[src/rtl/concat_replicate_packer_pkg.sv]
// -----------------------------------------------------------------------------
// concat_packer_pkg
// Shared definitions for the concat/replicate packer: the mode encoding seen
// on the input side and the two-state fill machine.
// Optional build macro used by the packer: CONCAT_PACKER_PARITY_EN.
// -----------------------------------------------------------------------------
package concat_packer_pkg;

    localparam logic MODE_CONCAT    = 1'b0;
    localparam logic MODE_REPLICATE = 1'b1;

    typedef enum logic {
        ST_EMPTY,   // no fields held in the accumulator
        ST_FILL     // concat word in progress
    } state_t;

endpackage

[src/rtl/concat_replicate_packer_if.sv]
// -----------------------------------------------------------------------------
// concat_replicate_packer_if
// Bundles the narrow input stream and the wide output stream of the packer.
//   in_valid/in_ready/in_data/in_last/mode : producer side (field stream)
//   out_valid/out_ready/out_data/out_count : consumer side (packed words)
//   out_parity                             : only with CONCAT_PACKER_PARITY_EN
// Modports:
//   master : the environment (drives fields, accepts words)
//   slave  : the packer itself
// -----------------------------------------------------------------------------
interface concat_replicate_packer_if #(
    parameter int IN_W       = 4,
    parameter int NUM_FIELDS = 4
);
    localparam int OUT_W = IN_W * NUM_FIELDS;
    localparam int CNT_W = $clog2(NUM_FIELDS + 1);

    logic             in_valid;
    logic             in_ready;
    logic [IN_W-1:0]  in_data;
    logic             in_last;
    logic             mode;
    logic             out_valid;
    logic             out_ready;
    logic [OUT_W-1:0] out_data;
    logic [CNT_W-1:0] out_count;

`ifdef CONCAT_PACKER_PARITY_EN
    logic             out_parity;

    modport master (
        output in_valid, in_data, in_last, mode, out_ready,
        input  in_ready, out_valid, out_data, out_count, out_parity
    );

    modport slave (
        input  in_valid, in_data, in_last, mode, out_ready,
        output in_ready, out_valid, out_data, out_count, out_parity
    );
`else
    modport master (
        output in_valid, in_data, in_last, mode, out_ready,
        input  in_ready, out_valid, out_data, out_count
    );

    modport slave (
        input  in_valid, in_data, in_last, mode, out_ready,
        output in_ready, out_valid, out_data, out_count
    );
`endif

endinterface

[src/rtl/concat_replicate_packer.sv]
// -----------------------------------------------------------------------------
// concat_replicate_packer
// Builds OUT_W-bit words from IN_W-bit fields. Concat mode packs fields
// MSB-first ({f0,f1,...}, unfilled low slots zero, in_last closes early);
// replicate mode expands one field to {NUM_FIELDS{f}}. A single output
// register plus the fill accumulator sustain one field per cycle.
// Ports:
//   clk  : rising-edge clock
//   rst  : asynchronous, active-high reset
//   bus  : concat_replicate_packer_if.slave (both handshakes, data, count)
// Optional feature macro: CONCAT_PACKER_PARITY_EN adds bus.out_parity, the
// registered XOR-reduce of out_data.
// -----------------------------------------------------------------------------
module concat_replicate_packer
    import concat_packer_pkg::*;
#(
    parameter int IN_W       = 4,
    parameter int NUM_FIELDS = 4
) (
    input  logic                      clk,
    input  logic                      rst,
    concat_replicate_packer_if.slave  bus
);
    localparam int OUT_W = IN_W * NUM_FIELDS;
    localparam int CNT_W = $clog2(NUM_FIELDS + 1);

    state_t           r_state;
    logic [OUT_W-1:0] r_acc;
    logic [CNT_W-1:0] r_fill;
    logic             r_out_valid;
    logic [OUT_W-1:0] r_out_data;
    logic [CNT_W-1:0] r_out_count;

    logic             w_in_ready;
    logic             w_accept;
    logic             w_drain;
    logic             w_is_rep;
    logic             w_complete;
    logic [CNT_W-1:0] w_slot;
    logic [CNT_W-1:0] w_next_fill;
    logic [OUT_W-1:0] w_place;
    logic [OUT_W-1:0] w_next_acc;
    logic [OUT_W-1:0] w_load_data;
    logic [CNT_W-1:0] w_load_count;

    // The output register is the only buffer, so a field may enter only when
    // that register is free or is being emptied this cycle.
    assign w_in_ready = !r_out_valid || bus.out_ready;
    assign w_accept   = bus.in_valid && w_in_ready;
    assign w_drain    = r_out_valid && bus.out_ready;

    // Mode is only looked at on the first field of a word; ST_FILL itself
    // records that the word in progress is a concat word.
    assign w_is_rep = (r_state == ST_EMPTY) && (bus.mode == MODE_REPLICATE);

    // NOTE: every signal in this block is assigned on every path before use,
    // so no latch can be inferred.
    always_comb begin
        w_slot      = (r_state == ST_FILL) ? r_fill : '0;
        w_next_fill = w_slot + 1'b1;
        // Slot 0 is the MSB field; w_slot never exceeds NUM_FIELDS-1 here.
        w_place     = OUT_W'(bus.in_data) << ((NUM_FIELDS - 1 - int'(w_slot)) * IN_W);
        w_next_acc  = ((r_state == ST_FILL) ? r_acc : '0) | w_place;
        // Fill count stops at NUM_FIELDS because reaching it always completes.
        w_complete  = w_is_rep || bus.in_last || (w_next_fill == CNT_W'(NUM_FIELDS));
        w_load_data  = w_is_rep ? {NUM_FIELDS{bus.in_data}} : w_next_acc;
        w_load_count = w_is_rep ? CNT_W'(NUM_FIELDS) : w_next_fill;
    end

`ifdef CONCAT_PACKER_PARITY_EN
    logic r_out_parity;
`endif

    // NOTE: all state here is updated with non-blocking assignments so every
    // register samples the pre-edge values of the others.
    always_ff @(posedge clk or posedge rst) begin
        if (rst) begin
            r_state     <= ST_EMPTY;
            r_acc       <= '0;
            r_fill      <= '0;
            r_out_valid <= 1'b0;
            r_out_data  <= '0;
            r_out_count <= '0;
`ifdef CONCAT_PACKER_PARITY_EN
            r_out_parity <= 1'b0;
`endif
        end else begin
            if (w_accept) begin
                if (w_complete) begin
                    r_state <= ST_EMPTY;
                    r_acc   <= '0;
                    r_fill  <= '0;
                end else begin
                    r_state <= ST_FILL;
                    r_acc   <= w_next_acc;
                    r_fill  <= w_next_fill;
                end
            end

            // A completing beat wins over a drain so back-to-back words keep
            // out_valid high; otherwise the register holds until drained.
            if (w_accept && w_complete) begin
                r_out_valid <= 1'b1;
                r_out_data  <= w_load_data;
                r_out_count <= w_load_count;
`ifdef CONCAT_PACKER_PARITY_EN
                r_out_parity <= ^w_load_data;
`endif
            end else if (w_drain) begin
                r_out_valid <= 1'b0;
            end
        end
    end

    assign bus.in_ready  = w_in_ready;
    assign bus.out_valid = r_out_valid;
    assign bus.out_data  = r_out_data;
    assign bus.out_count = r_out_count;
`ifdef CONCAT_PACKER_PARITY_EN
    assign bus.out_parity = r_out_parity;
`endif

endmodule

[src/flat_wrapper.sv]
// flat-port wrapper written by rule: the top's interface ports become plain ports
module concat_replicate_packer_flat import concat_packer_pkg::*;
#(
    parameter int IN_W       = 4,
    parameter int NUM_FIELDS = 4
)
  (clk, rst, bus_in_valid, bus_in_data, bus_in_last, bus_mode, bus_out_ready, bus_in_ready, bus_out_valid, bus_out_data, bus_out_count);
  concat_replicate_packer_if #(.IN_W(IN_W), .NUM_FIELDS(NUM_FIELDS)) bus_i ();
  input  logic clk;
  input  logic rst;
  input wire logic [$bits(bus_i.in_valid)-1:0] bus_in_valid;
  input wire logic [$bits(bus_i.in_data)-1:0] bus_in_data;
  input wire logic [$bits(bus_i.in_last)-1:0] bus_in_last;
  input wire logic [$bits(bus_i.mode)-1:0] bus_mode;
  input wire logic [$bits(bus_i.out_ready)-1:0] bus_out_ready;
  output wire logic [$bits(bus_i.in_ready)-1:0] bus_in_ready;
  output wire logic [$bits(bus_i.out_valid)-1:0] bus_out_valid;
  output wire logic [$bits(bus_i.out_data)-1:0] bus_out_data;
  output wire logic [$bits(bus_i.out_count)-1:0] bus_out_count;
  assign bus_i.in_valid = bus_in_valid;
  assign bus_i.in_data = bus_in_data;
  assign bus_i.in_last = bus_in_last;
  assign bus_i.mode = bus_mode;
  assign bus_i.out_ready = bus_out_ready;
  assign bus_in_ready = bus_i.in_ready;
  assign bus_out_valid = bus_i.out_valid;
  assign bus_out_data = bus_i.out_data;
  assign bus_out_count = bus_i.out_count;
  concat_replicate_packer #(.IN_W(IN_W), .NUM_FIELDS(NUM_FIELDS)) u_core (.clk(clk), .rst(rst), .bus(bus_i));
endmodule
[config.mk]
export PLATFORM = ihp-sg13g2
export DESIGN_NAME = concat_replicate_packer_flat
export DESIGN_NICKNAME = d
export VERILOG_FILES = /design/src/rtl/concat_replicate_packer_pkg.sv /design/src/rtl/concat_replicate_packer_if.sv /design/src/rtl/concat_replicate_packer.sv /design/src/flat_wrapper.sv
export SDC_FILE = /design/constraint.sdc
export NUM_CORES = 1
export LEC_CHECK = 0
export ABC_AREA = 1
export ABC_CLOCK_PERIOD_IN_PS = 1800
export BUFFER_PORTS_ARGS = -buffer_cell sg13g2_buf_1
export CORE_ASPECT_RATIO = 1.2
export CORE_MARGIN = 25
export CORE_UTILIZATION = 60
export DETAILED_ROUTE_END_ITERATION = 12
export GPL_ROUTABILITY_DRIVEN = 0
export PLACE_DENSITY = 0.82
export SLEW_MARGIN = 40
export SYNTH_ARGS = -nofsm -noshare
export SYNTH_HDL_FRONTEND = slang
export SYNTH_SLANG_ARGS = --single-unit
[constraint.sdc]
create_clock -name clk -period 1.8 [get_ports clk]
set_input_delay 0.27 -clock clk [delete_from_list [all_inputs] [get_ports clk]]
set_output_delay 0.27 -clock clk [all_outputs]
set_load 0.05 [all_outputs]
[ihp-sg13g2_excerpts/config.mk]
# Some lines of ihp-sg13g2/config.mk
# A value set with ?= is a default, which the design's own settings replace.
export DONT_USE_CELLS += \
sg13g2_lgcp_1 \
sg13g2_sighold \
sg13g2_slgcp_1 \
sg13g2_dfrbp_2
export IO_PLACER_V ?= Metal2
export IO_PLACER_H ?= Metal3
export MIN_ROUTING_LAYER    ?= Metal2
export MAX_ROUTING_LAYER    ?= Metal5
[ihp-sg13g2_excerpts/tech.lef]
# Some lines of ihp-sg13g2/lef/sg13g2_tech.lef
LAYER Metal1
  TYPE ROUTING ;
  DIRECTION HORIZONTAL ;
  PITCH 0.42 ;
  WIDTH 0.16 ;
END Metal1
LAYER Metal2
  TYPE ROUTING ;
  DIRECTION VERTICAL ;
  PITCH 0.48 ;
  WIDTH 0.20 ;
END Metal2
LAYER Metal3
  TYPE ROUTING ;
  DIRECTION HORIZONTAL ;
  PITCH 0.42 ;
  WIDTH 0.20 ;
END Metal3
LAYER Metal4
  TYPE ROUTING ;
  DIRECTION VERTICAL ;
  PITCH 0.48 ;
  WIDTH 0.20 ;
END Metal4
LAYER Metal5
  TYPE ROUTING ;
  DIRECTION HORIZONTAL ;
  PITCH 0.42 ;
  WIDTH 0.20 ;
END Metal5
# Some lines of ihp-sg13g2/lef/sg13g2_stdcell.lef
SITE CoreSite
  CLASS CORE ;
  SIZE 0.48 BY 3.78 ;
END CoreSite
[ihp-sg13g2_excerpts/setRC.tcl]
# Some lines of ihp-sg13g2/setRC.tcl
# kohm/um and pF/um, for estimates until the routed wires are extracted.
set_layer_rc -layer Metal2 -resistance 2.53519E-03 -capacitance 1.69121E-04
set_layer_rc -layer Metal3 -resistance 1.54329E-03 -capacitance 1.82832E-04
set_layer_rc -layer Metal4 -resistance 6.31424E-04 -capacitance 1.66454E-04
set_layer_rc -layer Metal5 -resistance 6.84051E-04 -capacitance 8.57431E-05
set_wire_rc -signal -resistance 2.07259E-03 -capacitance 1.73072E-04
set_wire_rc -clock -resistance 2.48603E-03 -capacitance 1.44812E-04
[ihp-sg13g2_excerpts/cells.lib]
/* Excerpt of the cell library that the flow read, with its values unchanged. Cells: for some kinds
   of gate, the type with the most instances after synthesis. Some cells of the worst setup path
   after layout are included. Delay tables are given for some arcs of that path. Other cells,
   attributes and tables are omitted. */
/* ihp-sg13g2/lib/sg13g2_stdcell_typ_1p20V_25C.lib */
library (sg13g2_stdcell_typ_1p20V_25C) {
  delay_model : table_lookup;
  capacitive_load_unit (1,pf);
  leakage_power_unit : "1pW";
  time_unit : "1ns";
  voltage_unit : "1V";
  nom_temperature : 25;
  nom_voltage : 1.2;
  operating_conditions (sg13g2_stdcell_typ_1p20V_25C) {
    process : 1;
    temperature : 25;
    voltage : 1.2;
  }
  lu_table_template (TIMING_DELAY_7x7ds1) {
    variable_1 : input_net_transition;
    variable_2 : total_output_net_capacitance;
  }
  cell (sg13g2_a21oi_1) {
    area : 9.072;
    cell_leakage_power : 114.477;
    pin (Y) {
      direction : "output";
      function : "!((A1*A2)+B1)";
      max_capacitance : 0.3;
    }
    pin (A1) {
      direction : "input";
      capacitance : 0.00301392;
    }
    pin (A2) {
      direction : "input";
      capacitance : 0.00304949;
    }
    pin (B1) {
      direction : "input";
      capacitance : 0.00287829;
    }
  }
  cell (sg13g2_buf_1) {
    area : 7.2576;
    pin (X) {
      direction : "output";
      function : "A";
      max_capacitance : 0.3;
      timing () {
        related_pin : "A";
        timing_sense : positive_unate;
        timing_type : combinational;
        cell_rise (TIMING_DELAY_7x7ds1) {
          index_1 ("0.0186, 0.0966, 0.174, 0.3294, 0.6408, 1.263, 2.5074");
          index_2 ("0.001, 0.0234, 0.039, 0.0648, 0.108, 0.18, 0.3");
          values ( \
            "0.0497009, 0.115315, 0.158891, 0.230819, 0.350969, 0.551218, 0.884669", \
            "0.0829743, 0.149228, 0.192875, 0.26469, 0.385024, 0.585176, 0.91895", \
            "0.103788, 0.170779, 0.214343, 0.286279, 0.406452, 0.606907, 0.940268", \
            "0.132908, 0.202704, 0.246186, 0.317797, 0.437829, 0.63809, 0.971759", \
            "0.172056, 0.249008, 0.292117, 0.363637, 0.483223, 0.683356, 1.01661", \
            "0.224761, 0.315172, 0.358203, 0.429152, 0.5489, 0.747993, 1.08054", \
            "0.295565, 0.406667, 0.45348, 0.525325, 0.64542, 0.845755, 1.1786" \
          );
        }
      }
    }
    pin (A) {
      direction : "input";
      capacitance : 0.00226339;
    }
  }
  cell (sg13g2_dfrbpq_1) {
    area : 48.9888;
    cell_leakage_power : 510.516;
    pin (Q) {
      direction : "output";
      function : "IQ";
      max_capacitance : 0.3;
    }
    pin (CLK) {
      direction : "input";
      capacitance : 0.00276968;
    }
    pin (D) {
      direction : "input";
      capacitance : 0.00141962;
    }
    pin (RESET_B) {
      direction : "input";
      capacitance : 0.00508666;
    }
    ff (IQ,IQN) {
      clear : "RESET_B'";
      clocked_on : "CLK";
      next_state : "D";
    }
  }
  cell (sg13g2_inv_1) {
    area : 5.4432;
    cell_leakage_power : 63.0032;
    pin (Y) {
      direction : "output";
      function : "!(A)";
      max_capacitance : 0.3;
    }
    pin (A) {
      direction : "input";
      capacitance : 0.00286745;
    }
  }
  cell (sg13g2_nand2_1) {
    area : 7.2576;
    cell_leakage_power : 81.2456;
    pin (Y) {
      direction : "output";
      function : "!(A*B)";
      max_capacitance : 0.3;
    }
    pin (A) {
      direction : "input";
      capacitance : 0.00288593;
    }
    pin (B) {
      direction : "input";
      capacitance : 0.00297812;
    }
  }
  cell (sg13g2_nand2_2) {
    area : 10.8864;
    pin (Y) {
      direction : "output";
      function : "!(A*B)";
      max_capacitance : 0.6;
      timing () {
        related_pin : "A";
        timing_sense : negative_unate;
        timing_type : combinational;
        cell_fall (TIMING_DELAY_7x7ds1) {
          index_1 ("0.0186, 0.0966, 0.174, 0.3294, 0.6408, 1.263, 2.5074");
          index_2 ("0.001, 0.0468, 0.078, 0.1296, 0.216, 0.36, 0.6");
          values ( \
            "0.027759, 0.128487, 0.194985, 0.3049, 0.488909, 0.795165, 1.30555", \
            "0.0486642, 0.169885, 0.237191, 0.347275, 0.531201, 0.837848, 1.34838", \
            "0.0604594, 0.205843, 0.277278, 0.388975, 0.572965, 0.879277, 1.39052", \
            "0.0763355, 0.262417, 0.345925, 0.467489, 0.655471, 0.962134, 1.4726", \
            "0.099341, 0.346731, 0.452737, 0.598365, 0.809961, 1.12933, 1.64114", \
            "0.131764, 0.467953, 0.607116, 0.796369, 1.05556, 1.42464, 1.97195", \
            "0.178595, 0.631576, 0.82412, 1.07624, 1.41814, 1.88283, 2.53313" \
          );
        }
      }
    }
    pin (A) {
      direction : "input";
      capacitance : 0.00559162;
    }
    pin (B) {
      direction : "input";
      capacitance : 0.00571313;
    }
  }
  cell (sg13g2_o21ai_1) {
    area : 9.072;
    cell_leakage_power : 126.64;
    pin (Y) {
      direction : "output";
      function : "!((A1+A2)*B1)";
      max_capacitance : 0.3;
    }
    pin (A1) {
      direction : "input";
      capacitance : 0.00337155;
    }
    pin (A2) {
      direction : "input";
      capacitance : 0.0033406;
    }
    pin (B1) {
      direction : "input";
      capacitance : 0.00320963;
    }
  }
}
Cells and area after synthesis, for the excerpt's cell types
Instances and area: nand2_1 (number 148, area 1074.1 µm²); dfrbpq_1 (number 40, area 1959.6 µm²); nand2_2 (number 14, area 152.4 µm²); inv_1 (number 14, area 76.2 µm²); o21ai_1 (number 9, area 81.6 µm²); a21oi_1 (number 4, area 36.3 µm²); buf_1 (number 4, area 29.0 µm²); types not in the excerpt (11) (number 32, area 335.7 µm²); all cells (number 265, area 3744.9 µm²).

Worst setup path after layout, arc by arc
With extracted wires. A load is pins plus wire; the timer also models wire resistance, so a delay can differ from the table's value at that load.

Kind: register to register. Clock arrival at the launching flip-flop: 0.2233 ns.

Arc by arc: dfrbpq_1 (pins CLK->Q, edges rise->rise, wire delay to the input 0.0000 ns, slew at the input 0.0449 ns, fanout 4, load 0.0244 pF, arc delay 0.2372 ns); buf_1 (pins A->X, edges rise->rise, wire delay to the input 0.0001 ns, slew at the input 0.1051 ns, fanout 7, load 0.0310 pF, arc delay 0.1726 ns); nand2_2 (pins A->Y, edges rise->fall, wire delay to the input 0.0004 ns, slew at the input 0.1321 ns, fanout 5, load 0.0238 pF, arc delay 0.1199 ns); nor2b_2 (pins A->Y, edges fall->rise, wire delay to the input 0.0004 ns, slew at the input 0.0977 ns, fanout 5, load 0.0259 pF, arc delay 0.1336 ns); nand2_2 (pins A->Y, edges rise->fall, wire delay to the input 0.0002 ns, slew at the input 0.1293 ns, fanout 3, load 0.0178 pF, arc delay 0.1016 ns); nand2_2 (pins A->Y, edges fall->rise, wire delay to the input 0.0001 ns, slew at the input 0.0793 ns, fanout 5, load 0.0228 pF, arc delay 0.0752 ns); nand2_1 (pins A->Y, edges rise->fall, wire delay to the input 0.0002 ns, slew at the input 0.0644 ns, fanout 7, load 0.0264 pF, arc delay 0.1606 ns); buf_1 (pins A->X, edges fall->fall, wire delay to the input 0.0002 ns, slew at the input 0.1612 ns, fanout 7, load 0.0291 pF, arc delay 0.1726 ns); nand2_1 (pins A->Y, edges fall->rise, wire delay to the input 0.0002 ns, slew at the input 0.0970 ns, fanout 1, load 0.0066 pF, arc delay 0.0654 ns); nand2_1 (pins B->Y, edges rise->fall, wire delay to the input 0.0001 ns, slew at the input 0.0502 ns, fanout 1, load 0.0018 pF, arc delay 0.0487 ns).

Arrival time: 1.5124 ns. Required time: 1.9053 ns. Slack: 0.3928 ns.

==> results.yml <==
layout:
  fillers: 315
  drive_gt1_share_pct: 9.58
  diodes: 0
  syn2layout_area_growth_pct: 10.1
  nNetsFinal: 325
clock_network:
  cts_tree: "done"
  postCtsResizedCells: 0
  worstSkewPairLatency_ns: 0.22
  cts_made_buffers: 9
  cts_root_buf: "buf_4"
  h-tree-depth: 3
  path_clk_slew_ns: 0.04
  post-cts-setup-buffers: 0
  hold_buffers: 0
  cts.sinks: 40
  clock_path_buffers: 2
critical_path:
  worstPathRequired_ns: 1.91
  worstPathArrival_ns: 1.51
  start_kind: "flip-flop"
  endpoint_kind: "flip-flop"
  worstSetupPathType: "flip-flop to flip-flop"
  crit_fanout: 7
run:
  timing.max_cap.violations: 0
routing:
  drtAntennaViolNets: 0
  routed_via_density: 5.64
  wl_per_cell_um: 20.6
  vias: 1766
  dr.pass1.iters: 4
  drt_iter0_drc: 63
  drc: 0
  wl_um: 6460
sta:
  period_share_pct: 78.2
  slew-limit-headroom_pct: 90.2
  finalHoldViolCount: 0
  fmax_ghz: 0.711
  setup_viol: 0
  tightest_slew_ns: 0.246
  fin_skew_ns: 0.00770
  drv_slew: 0
  drv_fanout: 0
  period_needed_ns: 1.41
  timing.hold.ws_ns: 0.281
  finalSetupTns_ns: 0
  rsz0062_at_grt: "false"
yosys:
  ys_types: 18
  syn-cell-area_mm2: 0.00374
  ys_ff_latch: 40
  synth_area_leaders: "dfrbpq_1, nand2_1, nand3_1"
  synth_flop_cell: "dfrbpq_1"
  synth_top_area_share_pct: 52.3
  yosysWarnings: 1
  yosysSeqAreaShare_pct: 52.3
  synthCells: 265
  synth.most_common_cell: "nand2_1"
  netlist_top_cells_count: "nand2_1, dfrbpq_1, nand3_1, inv_1, nand2_2"
  syn_nets: 275
  avgSynthCellArea_um2: 14.1
  synth.largest_area_cell: "dfrbpq_1"
floorplan:
  initial_core_util_pct: 63.0
  die_area_mm2: 0.0167
  fp.dieH_um: 137
  num_rows: 22
  ios: 31
  nWellTaps: 0
  core_area_mm2: 0.00595
  fp.dieW_um: 122
power:
  irDropWorstVdd_uv: 4510
  p_per_area_mw_per_mm2: 506
  p_leak_nw: 130
global_route:
  grt_pass1_vias: 1753
  grt_max_degree: 9
  grt_usage_pct: 5.62
  grt_overflow: 0
  grt_pass1_wl_um: 10100
  antenna_found_initial: 0
hold_path:
  worst_hold_path_type: "input pin to flip-flop"
place:
  port_buffers: 30
  dp_hpwl_um: 5310
outcome:
  outcome: "completed"
==> cell families after synthesis <==
| group | synth area share, % |
|---|---|
| AOI/OAI and AO/OA | 3.54 |
| buffers and inverters | 5.14 |
| DFF | 52.3 |
| and+or+nand+nor | 39.0 |
==> path summary, 6_finish.rpt <==
check	slack [ns]	depth (start not counted)	endpoint	start
hold / removal	0.28	3	u_core.bus.out_valid	bus_out_ready
min in group asynchronous	0.33	2	u_core.r_acc[7]	rst
setup reg to reg	0.39	9	u_core.bus.out_count[2]	u_core.r_state
setup / recovery	0.39	9	u_core.bus.out_count[2]	u_core.r_state
max in group asynchronous	1.02	4	u_core.bus.out_data[0]	rst
hold reg to reg	0.29	2	u_core.bus.out_count[1]	u_core.bus.out_count[1]
==> per-layer routing <==
| layer | track usage, % | up-vias | wire length, µm |
|---|---|---|---|
| Metal5 | 0 | - | 0 |
| Metal4 | 0 | 0 | 216 |
| Metal3 | 8.77 | 34 | 2880 |
| Metal2 | 14.3 | 789 | 3360 |
| Metal1 | - | 943 | - |
==> where the power goes <==
group          switching, mW  internal, mW
combinational          0.273        0.0827
sequential            0.0351          1.33
clock                  0.185         0.183
==> flip-flops by register name, indices dropped and copies added, names as in the netlist <==
| name | cells |
|---|---|
| u_core.bus.out_count | 3 |
| u_core.r_acc | 16 |
| u_core.r_fill | 3 |
| u_core.bus.out_data | 16 |
| u_core.r_state | 1 |
| u_core.bus.out_valid | 1 |
==> layout by cell type (no fill, tap or decap) <==
| cell | n |
|---|---|
| nand3b_1 | 1 |
| a21oi_1 | 4 |
| a21oi_2 | 1 |
| inv_4 | 2 |
| nand2_2 | 14 |
| nor2_2 | 2 |
| nor2_1 | 2 |
| buf_1 | 46 |
| nand3_1 | 17 |
| buf_4 | 9 |
| nand2b_1 | 1 |
| nand2_1 | 148 |
| o21ai_1 | 9 |
| nor3_1 | 1 |
| inv_1 | 14 |
| nor2b_2 | 1 |
| dfrbpq_1 | 40 |
| buf_2 | 1 |
==> worst max-delay path: stages (launching register included) <==
cell      delay [ns]
dfrbpq_1        0.24
buf_1           0.17
nand2_2         0.12
nor2b_2         0.13
nand2_2         0.10
nand2_2         0.08
nand2_1         0.16
buf_1           0.17
nand2_1         0.07
nand2_1         0.05
==> stage by stage <==
stage / instance area [µm²] / instances / utilization (%) / setup WS (ns) / power, mW
3_3_place_gp: 3990 / 304 / 67.1 / 0.462 / 1.73
6_report: 4120 / 313 / 69.3 / 0.393 / 2.09
5_1_grt: 4120 / 313 / 69.3 / 0.289 / 2.17
3_5_place_dp: 3990 / 304 / 67.1 / 0.428 / 1.74
4_1_cts: 4120 / 313 / 69.3 / 0.415 / 2.11
2_1_floorplan: 3740 / 265 / - / 0.455 / 1.64
==> area by class of cell <==
cell class	instances	area [µm²]	share of cell area [%]
inverters	16	98.0	2.38
flip-flops and latches	40	1960	47.5
multi-input cells	201	1590	38.6
repair buffers	47	343	8.32
clock buffers	9	131	3.17
No activity file was read; power rests on OpenSTA's default activity.
